$ cat config.mk
export PLATFORM = ihp-sg13g2
export DESIGN_NAME = int_ctrl
export DESIGN_NICKNAME = d
export VERILOG_FILES = /design/src/rtl/int_ctrl_pkg.sv /design/src/rtl/int_ctrl_sync.sv /design/src/rtl/int_ctrl.sv
export SDC_FILE = /design/constraint.sdc
export NUM_CORES = 1
export LEC_CHECK = 0
export ABC_AREA = 1
export BUFFER_PORTS_ARGS = -buffer_cell sg13g2_buf_2
export CELL_PAD_IN_SITES_DETAIL_PLACEMENT = 1
export CELL_PAD_IN_SITES_GLOBAL_PLACEMENT = 2
export CORE_MARGIN = 24
export CORE_UTILIZATION = 32
export DETAILED_ROUTE_END_ITERATION = 10
export PLACE_DENSITY_LB_ADDON = 0.1
export SLEW_MARGIN = 40
export SYNTH_ARGS = -nofsm -noshare
export SYNTH_HDL_FRONTEND = slang
export SYNTH_HIERARCHICAL = 1
export SYNTH_SLANG_ARGS = --single-unit
$ cat constraint.sdc
create_clock -name clk -period 0.8 [get_ports clk]
set_input_delay 0.08 -clock clk [delete_from_list [all_inputs] [get_ports clk]]
set_output_delay 0.08 -clock clk [all_outputs]
set_load 0.03 [all_outputs]
$ cat src/rtl/int_ctrl_pkg.sv
// Shared constants for the interrupt controller: line count, FSM encoding,
// status-byte field positions and the priority-select helper.
package int_ctrl_pkg;

   localparam int NUM_IRQ = 4;

   typedef enum logic [1:0] {
      IDLE    = 2'd0,
      ISSUE   = 2'd1,
      SERVICE = 2'd2
   } state_e;

   // status = {in_service_id[1:0], busy, 1'b0, pending[3:0]}
   localparam int ST_PEND_LSB = 0;
   localparam int ST_ZERO_BIT = 4;
   localparam int ST_BUSY_BIT = 5;
   localparam int ST_ID_LSB   = 6;

   // Lowest set index wins (bit 0 is highest priority).
   function automatic logic [1:0] lowest_idx(input logic [NUM_IRQ-1:0] v);
      lowest_idx = '0;
      for (int i = NUM_IRQ - 1; i >= 0; i--)
         if (v[i]) lowest_idx = i[1:0];
   endfunction

endpackage

$ cat src/rtl/int_ctrl_sync.sv
// One request line: SYNC_STAGES-deep synchroniser plus rising-edge detector.
module irq_sync_edge #(
   parameter int SYNC_STAGES = 2
) (
   input  logic clk,
   input  logic reset,
   input  logic irq_i,
   output logic level_o,
   output logic rise_o
);

   logic [SYNC_STAGES-1:0] sync_q;
   logic                   prev_q;

   // Shift the raw line through the chain and remember the last synced level.
   always_ff @(posedge clk or posedge reset) begin
      if (reset) begin
         sync_q <= '0;
         prev_q <= 1'b0;
      end else begin
         sync_q <= {sync_q[SYNC_STAGES-2:0], irq_i};
         prev_q <= sync_q[SYNC_STAGES-1];
      end
   end

   assign level_o = sync_q[SYNC_STAGES-1];
   assign rise_o  = sync_q[SYNC_STAGES-1] & ~prev_q;

endmodule

$ cat src/rtl/int_ctrl.sv
// Interrupt controller: synchronises four request lines, tracks pending
// state under a mask and issues one registered ie pulse per service window,
// re-arming only after the CPU's return-from-interrupt strobe.
module int_ctrl
   import int_ctrl_pkg::*;
#(
   parameter int SYNC_STAGES = 2,
   parameter bit LEVEL_MODE  = 1'b0
) (
   input  logic               clk,
   input  logic               reset,
   input  logic [NUM_IRQ-1:0] irq_in,
   input  logic               mask_we,
   input  logic [NUM_IRQ-1:0] mask_wdata,
   input  logic               reti,
   output logic               ie1,
   output logic               ie2,
   output logic               ie3,
   output logic               ie4,
   output logic               busy,
   output logic [7:0]         status
);

   logic [NUM_IRQ-1:0] level, rise;
   logic [NUM_IRQ-1:0] pending_q, pending_d;
   logic [NUM_IRQ-1:0] mask_q;
   logic [NUM_IRQ-1:0] ie_q;
   logic [NUM_IRQ-1:0] eligible, issue_clr;
   logic [1:0]         sel, id_q;
   logic               busy_q;
   state_e             state_q;

   for (genvar g = 0; g < NUM_IRQ; g++) begin : g_line
      irq_sync_edge #(.SYNC_STAGES(SYNC_STAGES)) u_sync (
         .clk     (clk),
         .reset   (reset),
         .irq_i   (irq_in[g]),
         .level_o (level[g]),
         .rise_o  (rise[g])
      );
   end

   assign eligible = pending_q & mask_q;
   assign sel      = lowest_idx(eligible);

   // Line being issued this cycle; used to clear its pending bit.
   always_comb begin
      issue_clr = '0;
      if (state_q == IDLE && |eligible)
         issue_clr = NUM_IRQ'(1) << sel;
   end

   // Edge mode: a new edge beats a same-cycle issue clear. Level mode: mirror the line.
   always_comb begin
      pending_d = (pending_q & ~issue_clr) | rise;
      if (LEVEL_MODE)
         pending_d = level;
   end

   // Pending and mask registers.
   always_ff @(posedge clk or posedge reset) begin
      if (reset) begin
         pending_q <= '0;
         mask_q    <= '0;
      end else begin
         pending_q <= pending_d;
         if (mask_we) mask_q <= mask_wdata;
      end
   end

   // Issue FSM with registered ie, busy and in-service id.
   always_ff @(posedge clk or posedge reset) begin
      if (reset) begin
         state_q <= IDLE;
         ie_q    <= '0;
         busy_q  <= 1'b0;
         id_q    <= '0;
      end else begin
         ie_q <= '0;
         case (state_q)
            IDLE: begin
               if (|eligible) begin
                  state_q <= ISSUE;
                  ie_q    <= NUM_IRQ'(1) << sel;
                  id_q    <= sel;
                  busy_q  <= 1'b1;
               end
            end
            ISSUE: state_q <= SERVICE;
            SERVICE: begin
               if (reti) begin
                  state_q <= IDLE;
                  busy_q  <= 1'b0;
               end
            end
            default: begin
               state_q <= IDLE;
               busy_q  <= 1'b0;
            end
         endcase
      end
   end

   assign {ie4, ie3, ie2, ie1} = ie_q;
   assign busy                 = busy_q;

   // Pack the CPU-visible status byte.
   always_comb begin
      status                                  = '0;
      status[ST_PEND_LSB +: NUM_IRQ]          = pending_q;
      status[ST_ZERO_BIT]                     = 1'b0;
      status[ST_BUSY_BIT]                     = busy_q;
      status[ST_ID_LSB +: 2]                  = id_q;
   end

endmodule

# [After elaboration in Yosys (flattened, before gate mapping)]
# Cells that the tools add are included.
[classes] n_addsub=0 multipliers=0 n_div=0 order_cmp=0 n_eq_ne=4 shifts=1 muxes=13 n_bitwise=13 reduce_logical=6
[op_table] operator="two-way mux 2 bit" n=6
[op_table] operator="two-way mux 4 bit" n=3
[op_table] operator="bitwise AND 4 bit" n=2
[op_table] operator="one-hot mux 2 bit (3 select lines)" n=1
[op_table] operator="NOT 1 bit" n=5
[op_table] operator="bitwise AND 1 bit" n=4
[op_table] operator="NOT 4 bit" n=1
[op_table] operator="bitwise OR 4 bit" n=1
[op_table] operator="AND reduction 2 bit" n=2
[op_table] operator="OR reduction 4 bit" n=1
[op_table] operator="<< shifter 1 x 2 -> 4 bit, first input constant" n=1
[op_table] operator="one-hot mux 1 bit (3 select lines)" n=1
[op_table] operator="AND reduction 3 bit" n=1
[op_table] operator="equality test 2 x 1 -> 1 bit, second input constant" n=1
[op_table] operator="equality test 2 bit, second input constant" n=1
[op_table] operator="zero test 2 bit" n=1
[op_table] operator="two-way mux 1 bit" n=2
[op_table] operator="inequality test 2 x 1 -> 1 bit, second input constant" n=1
[op_table] operator="inequality test 2 bit, second input constant" n=1
[op_table] operator="logical AND 1 bit" n=1
[totals] ff_bits=29 latch_bits=0 ram_bits=0 mem_bits_ro=0 in_bits=12 out_inout_bits=13 wordCells=51 n_memories=0

# [Logic depth before layout (Yosys ltp)]
# Gate-level depths: netlist (run 1).
[depth] depth_word=10 mapped_depth=6

# [By module]
# The synthesis (run 1) kept the hierarchy.
[modules_own_cells] module="int_ctrl" instances=1 cells_per_inst=71 area_each_um2=1290.0
[modules_own_cells] module="irq_sync_edge" instances=4 cells_per_inst=6 area_each_um2=170.6

# [Least setup slack after synthesis (run 1)]
# OpenSTA, ideal clock, no wires.
[synth_timing] path_type="reg-to-reg" from="register pending_q[2]" to="register pending_q[2]" setup_time_ns=0.120 arrival_ns=0.650 t_required_ns=0.680 setup_slack_ns=0.029 path_stages_with_launch=6 n_path_buf=0 cell_sequence="dfrbpq_1 nand2_1 a21oi_2 nand3_1 nand2_1 nand2_1"
[synth_via] elab_chain_cells=9 word_cells_on_any_way=11 cone_classes="shift: 1; mux: 4; bitwise: 4; reduce/logical: 2"
[synth_rtl] element="start, declared" line="int_ctrl.sv:25" rtl="logic [NUM_IRQ-1:0] pending_q, pending_d;"
[synth_rtl] element="start signal, assigned" line="int_ctrl.sv:66" rtl="pending_q <= pending_d;"
[synth_rtl] element="bitwise AND 4 bit" line="int_ctrl.sv:43" rtl="assign eligible = pending_q & mask_q;"
[synth_rtl] element="two-way mux 2 bit (3 in series)" line="int_ctrl_pkg.sv:23" rtl="if (v[i]) lowest_idx = i[1:0];"
[synth_rtl] element="<< shifter 1 x 2 -> 4 bit" line="int_ctrl.sv:50" rtl="issue_clr = NUM_IRQ'(1) << sel;"
[synth_rtl] element="two-way mux 4 bit" line="int_ctrl.sv:49" rtl="if (state_q == IDLE && |eligible)"
[synth_rtl] element="NOT 4 bit" line="int_ctrl.sv:55" rtl="pending_d = (pending_q & ~issue_clr) | rise;"
[synth_rtl] element="bitwise AND 4 bit (*)" line="int_ctrl.sv:55"
[synth_rtl] element="bitwise OR 4 bit (*)" line="int_ctrl.sv:55"
[synth_rtl] element="via pending_d[2]" line="int_ctrl.sv:25"
# The timed path passes the listed nets; every way through them passes the cells marked *.
# A chain may end at the register's enable or synchronous reset.

# [Worst setup path in the final report (run 1)]
[layout_timing] from="register state_q[1]" to="register pending_q[1]"
[layout_via] elab_chain_cells=6
[layout_rtl] element="start, declared" line="int_ctrl.sv:31" rtl="state_e state_q;"
[layout_rtl] element="start signal, assigned" line="int_ctrl.sv:74" rtl="state_q <= IDLE;"
[layout_rtl] element="start signal, assigned" line="int_ctrl.sv:83" rtl="state_q <= ISSUE;"
[layout_rtl] element="start signal, assigned" line="int_ctrl.sv:89" rtl="ISSUE: state_q <= SERVICE;"
[layout_rtl] element="zero test 2 bit" line="int_ctrl.sv:49"
[layout_rtl] element="logical AND 1 bit" line="int_ctrl.sv:49"
[layout_rtl] element="two-way mux 4 bit" line="int_ctrl.sv:49"
[layout_rtl] element="NOT 4 bit" line="int_ctrl.sv:55"
[layout_rtl] element="bitwise AND 4 bit" line="int_ctrl.sv:55"
[layout_rtl] element="bitwise OR 4 bit" line="int_ctrl.sv:55"
[layout_rtl] element="via pending_d[1]" line="int_ctrl.sv:25"
# The timed path passes the listed nets, and every way through them passes these cells.

==> results.json, run 1 <==
{
  "cts_root_buf": "buf_4",
  "die_w_um": 127,
  "portBuffers": 23,
  "cp-start-kind": "flip-flop",
  "slowest_delay_ns": 0.19,
  "drt_iter0_markers": 12,
  "grt_pass1_wl_um": 4860,
  "synth_cell_type_count": 17,
  "ys_seq_area_frac": 0.720,
  "cts_buffers": 9,
  "maxSlewViolCount": 0,
  "setup_slack_ns": 0.0368,
  "viasPerCell": 4.98,
  "ir_drop_v": 0.0125,
  "max_clock_freq_mhz": 1310,
  "slew_headroom": 0.926,
  "leakagePower_nw": 218,
  "fillers": 403,
  "syn_area_um2": 1970,
  "areaGrowthSynthToFinish_pct": 25.8,
  "power.total_mw": 4.08,
  "hpwl_um": 2380,
  "p_comb_frac": 0.217,
  "fp.dieH_um": 127,
  "gr-total-overflow": 0,
  "multi_input_area_um2": 421,
  "grt_max_degree": 9,
  "p_sw_frac": 0.242,
  "drive_gt1_frac": 0.379,
  "end_kind": "flip-flop",
  "wl_um": 3050,
  "worst_slew_pin_slew_ns": 0.187,
  "p_sw_mw": 0.988,
  "finalHoldViolCount": 0,
  "pwr_density_cell_nw_per_um2": 1650,
  "std_cell_rows": 20,
  "antenna_found_initial": 0,
  "critPathTopFamily": "simple AND/OR/NAND/NOR gates",
  "initial_utilization": 0.333,
  "crit_slowest_cell": "dfrbpq_2",
  "syn_inst": 95,
  "finish.instance_area_um2": 2480,
  "die-area_um2": 16000,
  "drtAntennaViolNets": 0,
  "h-tree-depth": 3,
  "final_nets": 151,
  "hold-worst-slack_ns": 0.0250,
  "grt_pass1_vias": 782,
  "setup_viol": 0,
  "fin_crit_ns": 0.763,
  "wl_per_cell_um": 21.8,
  "dr.pass1.iters": 3,
  "final-seq-area_um2": 1430,
  "drv_fanout": 0,
  "place_congestion": 0.473,
  "r2r_setup_slack_ns": 0.04,
  "clock_latency_ns": 0.22,
  "crit_buf_inv": 1,
  "grt_usage": 0.0309,
  "core_um2": 5910,
  "worstPathRequired_ns": 0.90,
  "io_pins": 25,
  "skew_ns": 0.00414,
  "yosys_register_bits": 29,
  "dpl_cell_area_um2": 2220,
  "cts.path.max_buffers": 2,
  "diodes": 0,
  "path_clk_slew_ns": 0.04,
  "intPower_mw": 3.10,
  "arrival_ns": 0.87,
  "maxCapViolCount": 0,
  "worstPathMaxFanout": 5,
  "power_frac_seq": 0.597,
  "cts_tree": "done",
  "yosys_warnings": 7,
  "vias": 697,
  "rsz0062_at_grt": "yes",
  "status": "complete, no violations",
  "synth_fp_nets": 107,
  "post-place-ws_ns": 0.0267,
  "clockPowerShare": 0.186,
  "path_class": "flip-flop to flip-flop",
  "route.detailed.drc": 0,
  "period_share": 0.954,
  "tap_cells": 0,
  "syn_avg_cell_area_um2": 20.8,
  "final_util": 0.419,
  "hold_class": "input pin to flip-flop",
  "path_cells": "nor2_2 -> buf_1 -> nand4_1 -> a21o_1",
  "cts_sinks": 29
}
-- sequential cells by signal (all words and copies together) (netlist names) --
name / flops
g_line.u_sync/sync_q: 8
g_line.u_sync/prev_q: 4
ie_q: 4
mask_q: 4
pending_q: 4
id_q: 2
state_q: 2
busy: 1
-- logic make-up after synthesis --
logic type / Yosys count / share of synthesized area
simple gates: 33 / 0.143
compound gates: 8 / 0.0414
mux: 3 / 0.0276
other cells: 1 / 0.00368
flops: 29 / 0.720
buf+inv: 21 / 0.0644
-- tightest hold or removal path, cell delays in order --
cell	delay [ns]
buf_2	0.06
nand2_1	0.04
o21ai_1	0.04
-- through the flow --
stage / std cells / setup TNS, ns
floorplan: 95 / 0
global placement: 119 / 0
detailed placement: 119 / 0
CTS: 135 / 0
global route: 140 / -0.0717
finish: 140 / 0
-- final cells by class --
class	count	area share
multi-input cells	44	0.170
repair buffers	35	0.147
clock inverters	3	0.00658
flip-flops and latches	29	0.576
tie cells	1	0.00293
inverters	19	0.0454
clock buffers	9	0.0527
-- placed cells by master, fill, tap and decap left out, drive strengths merged --
cell type,instances
dlygate4sd3,4
a21o,1
nand3,3
dfrbpq,29
inv,22
nor2,10
tielo,1
nand2,17
a21oi,3
o21ai,4
nand2b,2
mux2,3
nand4,1
buf,40
-- Yosys cell counts --
cell	count	area [um2]
nand4_1	1	10.9
buf_1	2	14.5
inv_1	14	76.2
o21ai_1	4	36.3
nand2_1	14	102
nand2_2	3	32.7
tielo	1	7.26
a21oi_1	2	18.1
a21oi_2	1	14.5
nor2_1	5	36.3
dfrbpq_1	29	1420
nand2b_1	2	18.1
inv_2	5	36.3
mux2_1	3	54.4
a21o_1	1	12.7
nand3_1	3	27.2
nor2_2	5	54.4
-- path summary, 6_finish.rpt --
| path | startpoint | endpoint | depth (start not counted) |
|---|---|---|---|
| min in group asynchronous | reset | g_line[2].u_sync/sync_q[1]$_DFF_PP0_ | 2 |
| worst min-delay path | mask_wdata[0] | mask_q[0]$_DFFE_PP0P_ | 3 |
| worst max-delay path | state_q[1]$_DFFE_PP0P_ | pending_q[1]$_DFF_PP0_ | 4 |
| max in group asynchronous | reset | id_q[0]$_DFFE_PP0P_ | 3 |
| worst max register to register | state_q[1]$_DFFE_PP0P_ | pending_q[1]$_DFF_PP0_ | 4 |
| worst min register to register | g_line[1].u_sync/sync_q[0]$_DFF_PP0_ | g_line[1].u_sync/sync_q[1]$_DFF_PP0_ | 0 |
-- power by group through the flow --
stage	combinational, mW	clock [mW]	sequential [mW]
2_1_floorplan	0.364	0	2.61
5_1_grt	0.996	0.858	2.47
3_5_place_dp	0.839	0	2.44
6_report	0.888	0.759	2.44
4_1_cts	0.852	0.790	2.43
3_3_place_gp	0.837	0	2.43
-- per-layer routing --
layer / vias up / track usage / wire [um]
Metal2: 292 / 0.0767 / 1700
Metal4: 0 / 0 / 8
Metal3: 2 / 0.0501 / 1340
Metal1: 403 / - / -
Metal5: - / 0 / 0
-- timing repair --
action,4_1_cts,5_1_grt
setup buffers,0,5
hold endpoints to repair,4,0
hold buffers,4,0
setup endpoints to repair,0,3
gates resized for setup,0,5
Note: power is estimated with default switching activity, not from simulation.
==> inputs of run 2 (changes only) <==
MAX_ROUTING_LAYER = Metal4   (was not set)
==> run 2 against run 1 <==
Critical path depth did not move. Power rose by 0.23%. Maximum frequency barely moved. Critical endpoint unchanged. First-iteration DRC count did not move. Clock power barely moved.
==> results.json, run 2 (synthesis results as in run 1) <==
{
  "status": "complete, no violations",
  "std_cell_rows": 20,
  "final_nets": 151,
  "top_register": "g_line.u_sync/sync_q",
  "setup_viol": 0,
  "finalHoldViolCount": 0,
  "use_metal2": 0.0769,
  "crit_slowest_cell": "dfrbpq_2",
  "grt_usage": 0.0431,
  "gr-usage-metal3": 0.0501,
  "h-tree-depth": 3,
  "rsz0062_at_grt": "yes",
  "ir_drop_v": 0.0126,
  "worstPathMaxFanout": 5,
  "worst_slew_pin_slew_ns": 0.187,
  "end_kind": "flip-flop",
  "path_clk_slew_ns": 0.04,
  "arrival_ns": 0.87,
  "setup_slack_ns": 0.0374,
  "drt_iter0_markers": 12,
  "cts.path.max_buffers": 2,
  "worstPathRequired_ns": 0.91,
  "io_pins": 25,
  "critPathTopFamily": "simple AND/OR/NAND/NOR gates",
  "slew_headroom": 0.926,
  "hold_class": "input pin to flip-flop",
  "pwr_density_cell_nw_per_um2": 1650,
  "place_inst": 119,
  "portBuffers": 23,
  "wl_per_cell_um": 21.9,
  "skew_ns": 0.00413,
  "path_class": "flip-flop to flip-flop",
  "final_common_cell": "dfrbpq_1",
  "gr-total-overflow": 0,
  "crit_buf_inv": 1,
  "cp-start-kind": "flip-flop",
  "slowest_delay_ns": 0.19,
  "drtAntennaViolNets": 0,
  "die_w_um": 127,
  "grt_max_degree": 9,
  "fp.dieH_um": 127,
  "dr.pass1.iters": 3,
  "grt-busiest-layer": "Metal2",
  "max_clock_freq_mhz": 1310,
  "r2r_setup_slack_ns": 0.04,
  "maxSlewViolCount": 0,
  "grtUsagemetal4": 0,
  "route.detailed.drc": 0,
  "drive_gt1_frac": 0.386,
  "leakagePower_nw": 217,
  "power.total_mw": 4.09,
  "grt_pass1_wl_um": 4870,
  "r2r-start": "state_q[1]$_DFFE_PP0P_",
  "cts_tree": "done",
  "path_cells": "nor2_2 -> buf_1 -> nand4_1 -> a21o_1",
  "grt_pass1_vias": 784,
  "maxCapViolCount": 0,
  "viasPerCell": 4.94,
  "cts_sinks": 29,
  "initial_utilization": 0.333,
  "period_share": 0.953,
  "fin_crit_ns": 0.763,
  "timing.critical_path.from": "state_q[1]$_DFFE_PP0P_",
  "clock_latency_ns": 0.22,
  "cts_buffers": 9,
  "diodes": 0,
  "largest_reg_flops": 8,
  "tap_cells": 0,
  "antenna_found_initial": 0,
  "final_util": 0.420,
  "post-place-ws_ns": 0.0267,
  "die-area_um2": 16000,
  "core_um2": 5910,
  "areaGrowthSynthToFinish_pct": 25.9,
  "place_congestion": 0.580,
  "min-delay-start": "mask_wdata[0]",
  "hpwl_um": 2380,
  "drv_fanout": 0,
  "cts_root_buf": "buf_4",
  "finalNonFillerCells": 140,
  "wl_um": 3060,
  "final_cell_mix": "24 x dfrbpq_1, 23 x buf_2, 17 x inv_1",
  "vias": 692
}
## run 2: changes by cell type in the layout (fill, tap and decap cells not counted)
cell and change:
dfrbpq_1 -1, dfrbpq_2 +1
## run 2: what timing repair did
item / CTS / global route
hold endpoints to repair: 4 / 0
gates resized for setup: 0 / 6
hold buffers: 4 / 0
setup buffers: 0 / 5
setup endpoints to repair: 0 / 3
## run 2: routing by layer
layer | routed length, um | up-vias
Metal1 | - | 401
Metal2 | 1720 | 291
Metal3 | 1340 | 0
Metal4 | 0 | 0
Metal5 | 0 | -
## run 2: layout make-up
class                           instances  area [um2]
Fill cell                             404        3430
Sequential cell                        29        1430
Multi-Input combinational cell         44         421
Timing Repair Buffer                   35         365
Clock buffer                            9         131
Inverter                               19         112
Clock inverter                          3        16.3
Tie cell                                1        7.26
## run 2: worst min-delay path: stages
cell	delay [ns]
buf_2	0.06
nand2_1	0.04
o21ai_1	0.04
## run 2: worst paths after layout
| path | depth (start not counted) | to |
|---|---|---|
| max | 4 | pending_q[1]$_DFF_PP0_ |
| min | 3 | mask_q[0]$_DFFE_PP0P_ |
| max reg2reg | 4 | pending_q[1]$_DFF_PP0_ |
| min reg2reg | 0 | g_line[1].u_sync/sync_q[1]$_DFF_PP0_ |
| max in group asynchronous | 3 | id_q[0]$_DFFE_PP0P_ |
| min in group asynchronous | 2 | g_line[2].u_sync/sync_q[1]$_DFF_PP0_ |
## run 2: per-stage QoR
stage                     hold slack (ns)  TNS [ns]  cell area (um2)
after detailed placement            0.171         0             2220
after floorplan                     0.112         0             1970
after global placement              0.171         0             2220
after CTS                          0.0162         0             2430
final                              0.0241         0             2480
after global routing               0.0229   -0.0488             2480
## run 2: power breakdown
group | total (mW) | switching (mW) | internal (mW)
combinational | 0.890 | 0.549 | 0.341
clock | 0.762 | 0.340 | 0.421
sequential | 2.44 | 0.104 | 2.34
==> inputs of run 3 (changes only) <==
--- a/config.mk
+++ b/config.mk
@@ -15,3 +15,3 @@
 export MAX_ROUTING_LAYER = Metal4
-export PLACE_DENSITY_LB_ADDON = 0.1
+export PLACE_DENSITY = 0.85
 export SLEW_MARGIN = 40
--- a/constraint.sdc
+++ b/constraint.sdc
@@ -3,2 +3,2 @@
 set_output_delay 0.08 -clock clk [all_outputs]
-set_load 0.03 [all_outputs]
+set_load 0.01 [all_outputs]
==> run 3 against run 2 <==
Flip-flop and latch count unchanged. Cell area decreased by 0.73%. Combinational power decreased by 20%. Die area unchanged. Worst hold slack improved by 0.0068 ns. Maximum frequency decreased by 2.2%. Global-route usage about the same. Final cell count unchanged. Register-to-register slack got worse by 0.02 ns.
==> results.json, run 3 (synthesis results as in run 1) <==
{
  "hold-worst-slack_ns": 0.0309,
  "worstPathRequired_ns": 0.90,
  "arrival_ns": 0.88,
  "fp.dieH_um": 127,
  "dr.pass1.iters": 4,
  "cp-start-kind": "flip-flop",
  "setup_slack_ns": 0.0203,
  "drt_iter0_markers": 28,
  "vias": 718,
  "wl_per_cell_um": 22.7,
  "path_cells": "nor2_2 -> inv_2 -> a21oi_2 -> nand3_1 -> buf_1 -> inv_1",
  "cts_sinks": 29,
  "worstPathMaxFanout": 4,
  "wl_metal4_um": 11,
  "final_nets": 151,
  "max_clock_freq_mhz": 1280,
  "setup_viol": 0,
  "gr-total-overflow": 0,
  "slew_headroom": 0.944,
  "largest_reg_flops": 8,
  "crit_buf_inv": 3,
  "core_um2": 5910,
  "leakagePower_nw": 219,
  "r2r_setup_slack_ns": 0.02,
  "maxSlewViolCount": 0,
  "finalHoldViolCount": 0,
  "io_pins": 25,
  "status": "complete, no violations",
  "final.setup.tns_ns": 0,
  "clock_latency_ns": 0.22,
  "portBuffers": 23,
  "critPathTopFamily": "simple AND/OR/NAND/NOR gates",
  "skew_ns": 0.00581,
  "h-tree-depth": 3,
  "cts_root_buf": "buf_4",
  "rsz0062_at_grt": "yes",
  "top_layer_used": "Metal4",
  "antenna_found_initial": 0,
  "crit_slowest_cell": "dfrbpq_2",
  "grt_pass1_wl_um": 5010,
  "ir_drop_v": 0.00734,
  "path_class": "flip-flop to flip-flop",
  "tap_cells": 0,
  "pwr_density_cell_nw_per_um2": 1590,
  "grt_max_degree": 9,
  "top_register": "g_line.u_sync/sync_q",
  "hold_class": "input pin to flip-flop",
  "final_cell_mix": "26 x dfrbpq_1, 24 x buf_2, 17 x inv_1",
  "die-area_um2": 16000,
  "power.total_mw": 3.92,
  "slowest_delay_ns": 0.19,
  "wl_um": 3180,
  "place_congestion": 0.602,
  "drv_fanout": 0,
  "route.detailed.drc": 0,
  "grt_usage": 0.0426,
  "diodes": 0,
  "std_cell_rows": 20,
  "fin_crit_ns": 0.780,
  "cts_buffers": 9,
  "viasPerCell": 5.13,
  "cts_tree": "done",
  "areaGrowthSynthToFinish_pct": 24.9,
  "initial_utilization": 0.333,
  "drtAntennaViolNets": 0,
  "period_share": 0.975,
  "grt_pass1_vias": 791,
  "die_w_um": 127,
  "wl_metal2_um": 1780,
  "worst_slew_pin_slew_ns": 0.139,
  "path_clk_slew_ns": 0.04,
  "drive_gt1_frac": 0.371,
  "end_kind": "flip-flop",
  "wl_metal3_um": 1390,
  "cts.path.max_buffers": 2,
  "post-place-ws_ns": 0.0295,
  "hpwl_um": 2420,
  "maxCapViolCount": 0,
  "final_common_cell": "dfrbpq_1"
}
run 3: cell types whose count changed in the layout (fill, tap and decap cells not counted):
cell / previous run / this run
dfrbpq_1: 24 / 26
dfrbpq_2: 5 / 3
buf_8: 2 / 1
buf_2: 23 / 24
run 3: per-layer routing:
| metal | vias to the layer above | GRT usage |
|---|---|---|
| Metal3 | 6 | 0.0492 |
| Metal1 | 400 | - |
| Metal2 | 312 | 0.0767 |
| Metal4 | 0 | 0 |
| Metal5 | - | - |
run 3: power by group:
part | total, mW | switching (mW) | internal (mW)
registers | 2.44 | 0.115 | 2.33
clock network | 0.764 | 0.342 | 0.421
logic | 0.709 | 0.383 | 0.325
total | 3.92 | 0.841 | 3.08
run 3: worst paths after layout:
path	startpoint	end	depth (start not counted)
worst max-delay path	state_q[1]$_DFFE_PP0P_	ie_q[3]$_DFF_PP0_	6
worst min-delay path	mask_wdata[0]	mask_q[0]$_DFFE_PP0P_	3
worst max register to register	state_q[1]$_DFFE_PP0P_	ie_q[3]$_DFF_PP0_	6
worst min register to register	g_line[0].u_sync/sync_q[0]$_DFF_PP0_	g_line[0].u_sync/sync_q[1]$_DFF_PP0_	0
max in group asynchronous	reset	pending_q[2]$_DFF_PP0_	3
min in group asynchronous	reset	g_line[0].u_sync/sync_q[1]$_DFF_PP0_	2
run 3: tightest hold or removal path, delay by kind of cell:
family | cells | cell delay (ns)
simple gates | 1 | 0.04
buf+inv | 1 | 0.06
compound gates | 1 | 0.04
run 3: layout make-up:
cell class                 count  area [um2]
tie                            1        7.26
timing repair buffer          35         350
fill                         400        3450
inverter                      19         112
clock buffer                   9         131
multi-input combinational     44         421
clock inverter                 3        16.3
sequential                    29        1430
run 3: repair_timing:
action | in CTS | in global routing
gates resized for setup | 0 | 4
setup buffers | 0 | 6
endpoints found under the setup margin | 0 | 4
hold endpoints to repair | 4 | 0
hold buffers | 4 | 0
run 3: metrics by stage:
stage               instances  cell area [um2]   util
detailed placement        118             2200  0.372
finish                    140             2460  0.417
global route              140             2460  0.417
CTS                       134             2410  0.408
floorplan                  95             1970      -
global placement          118             2200  0.372
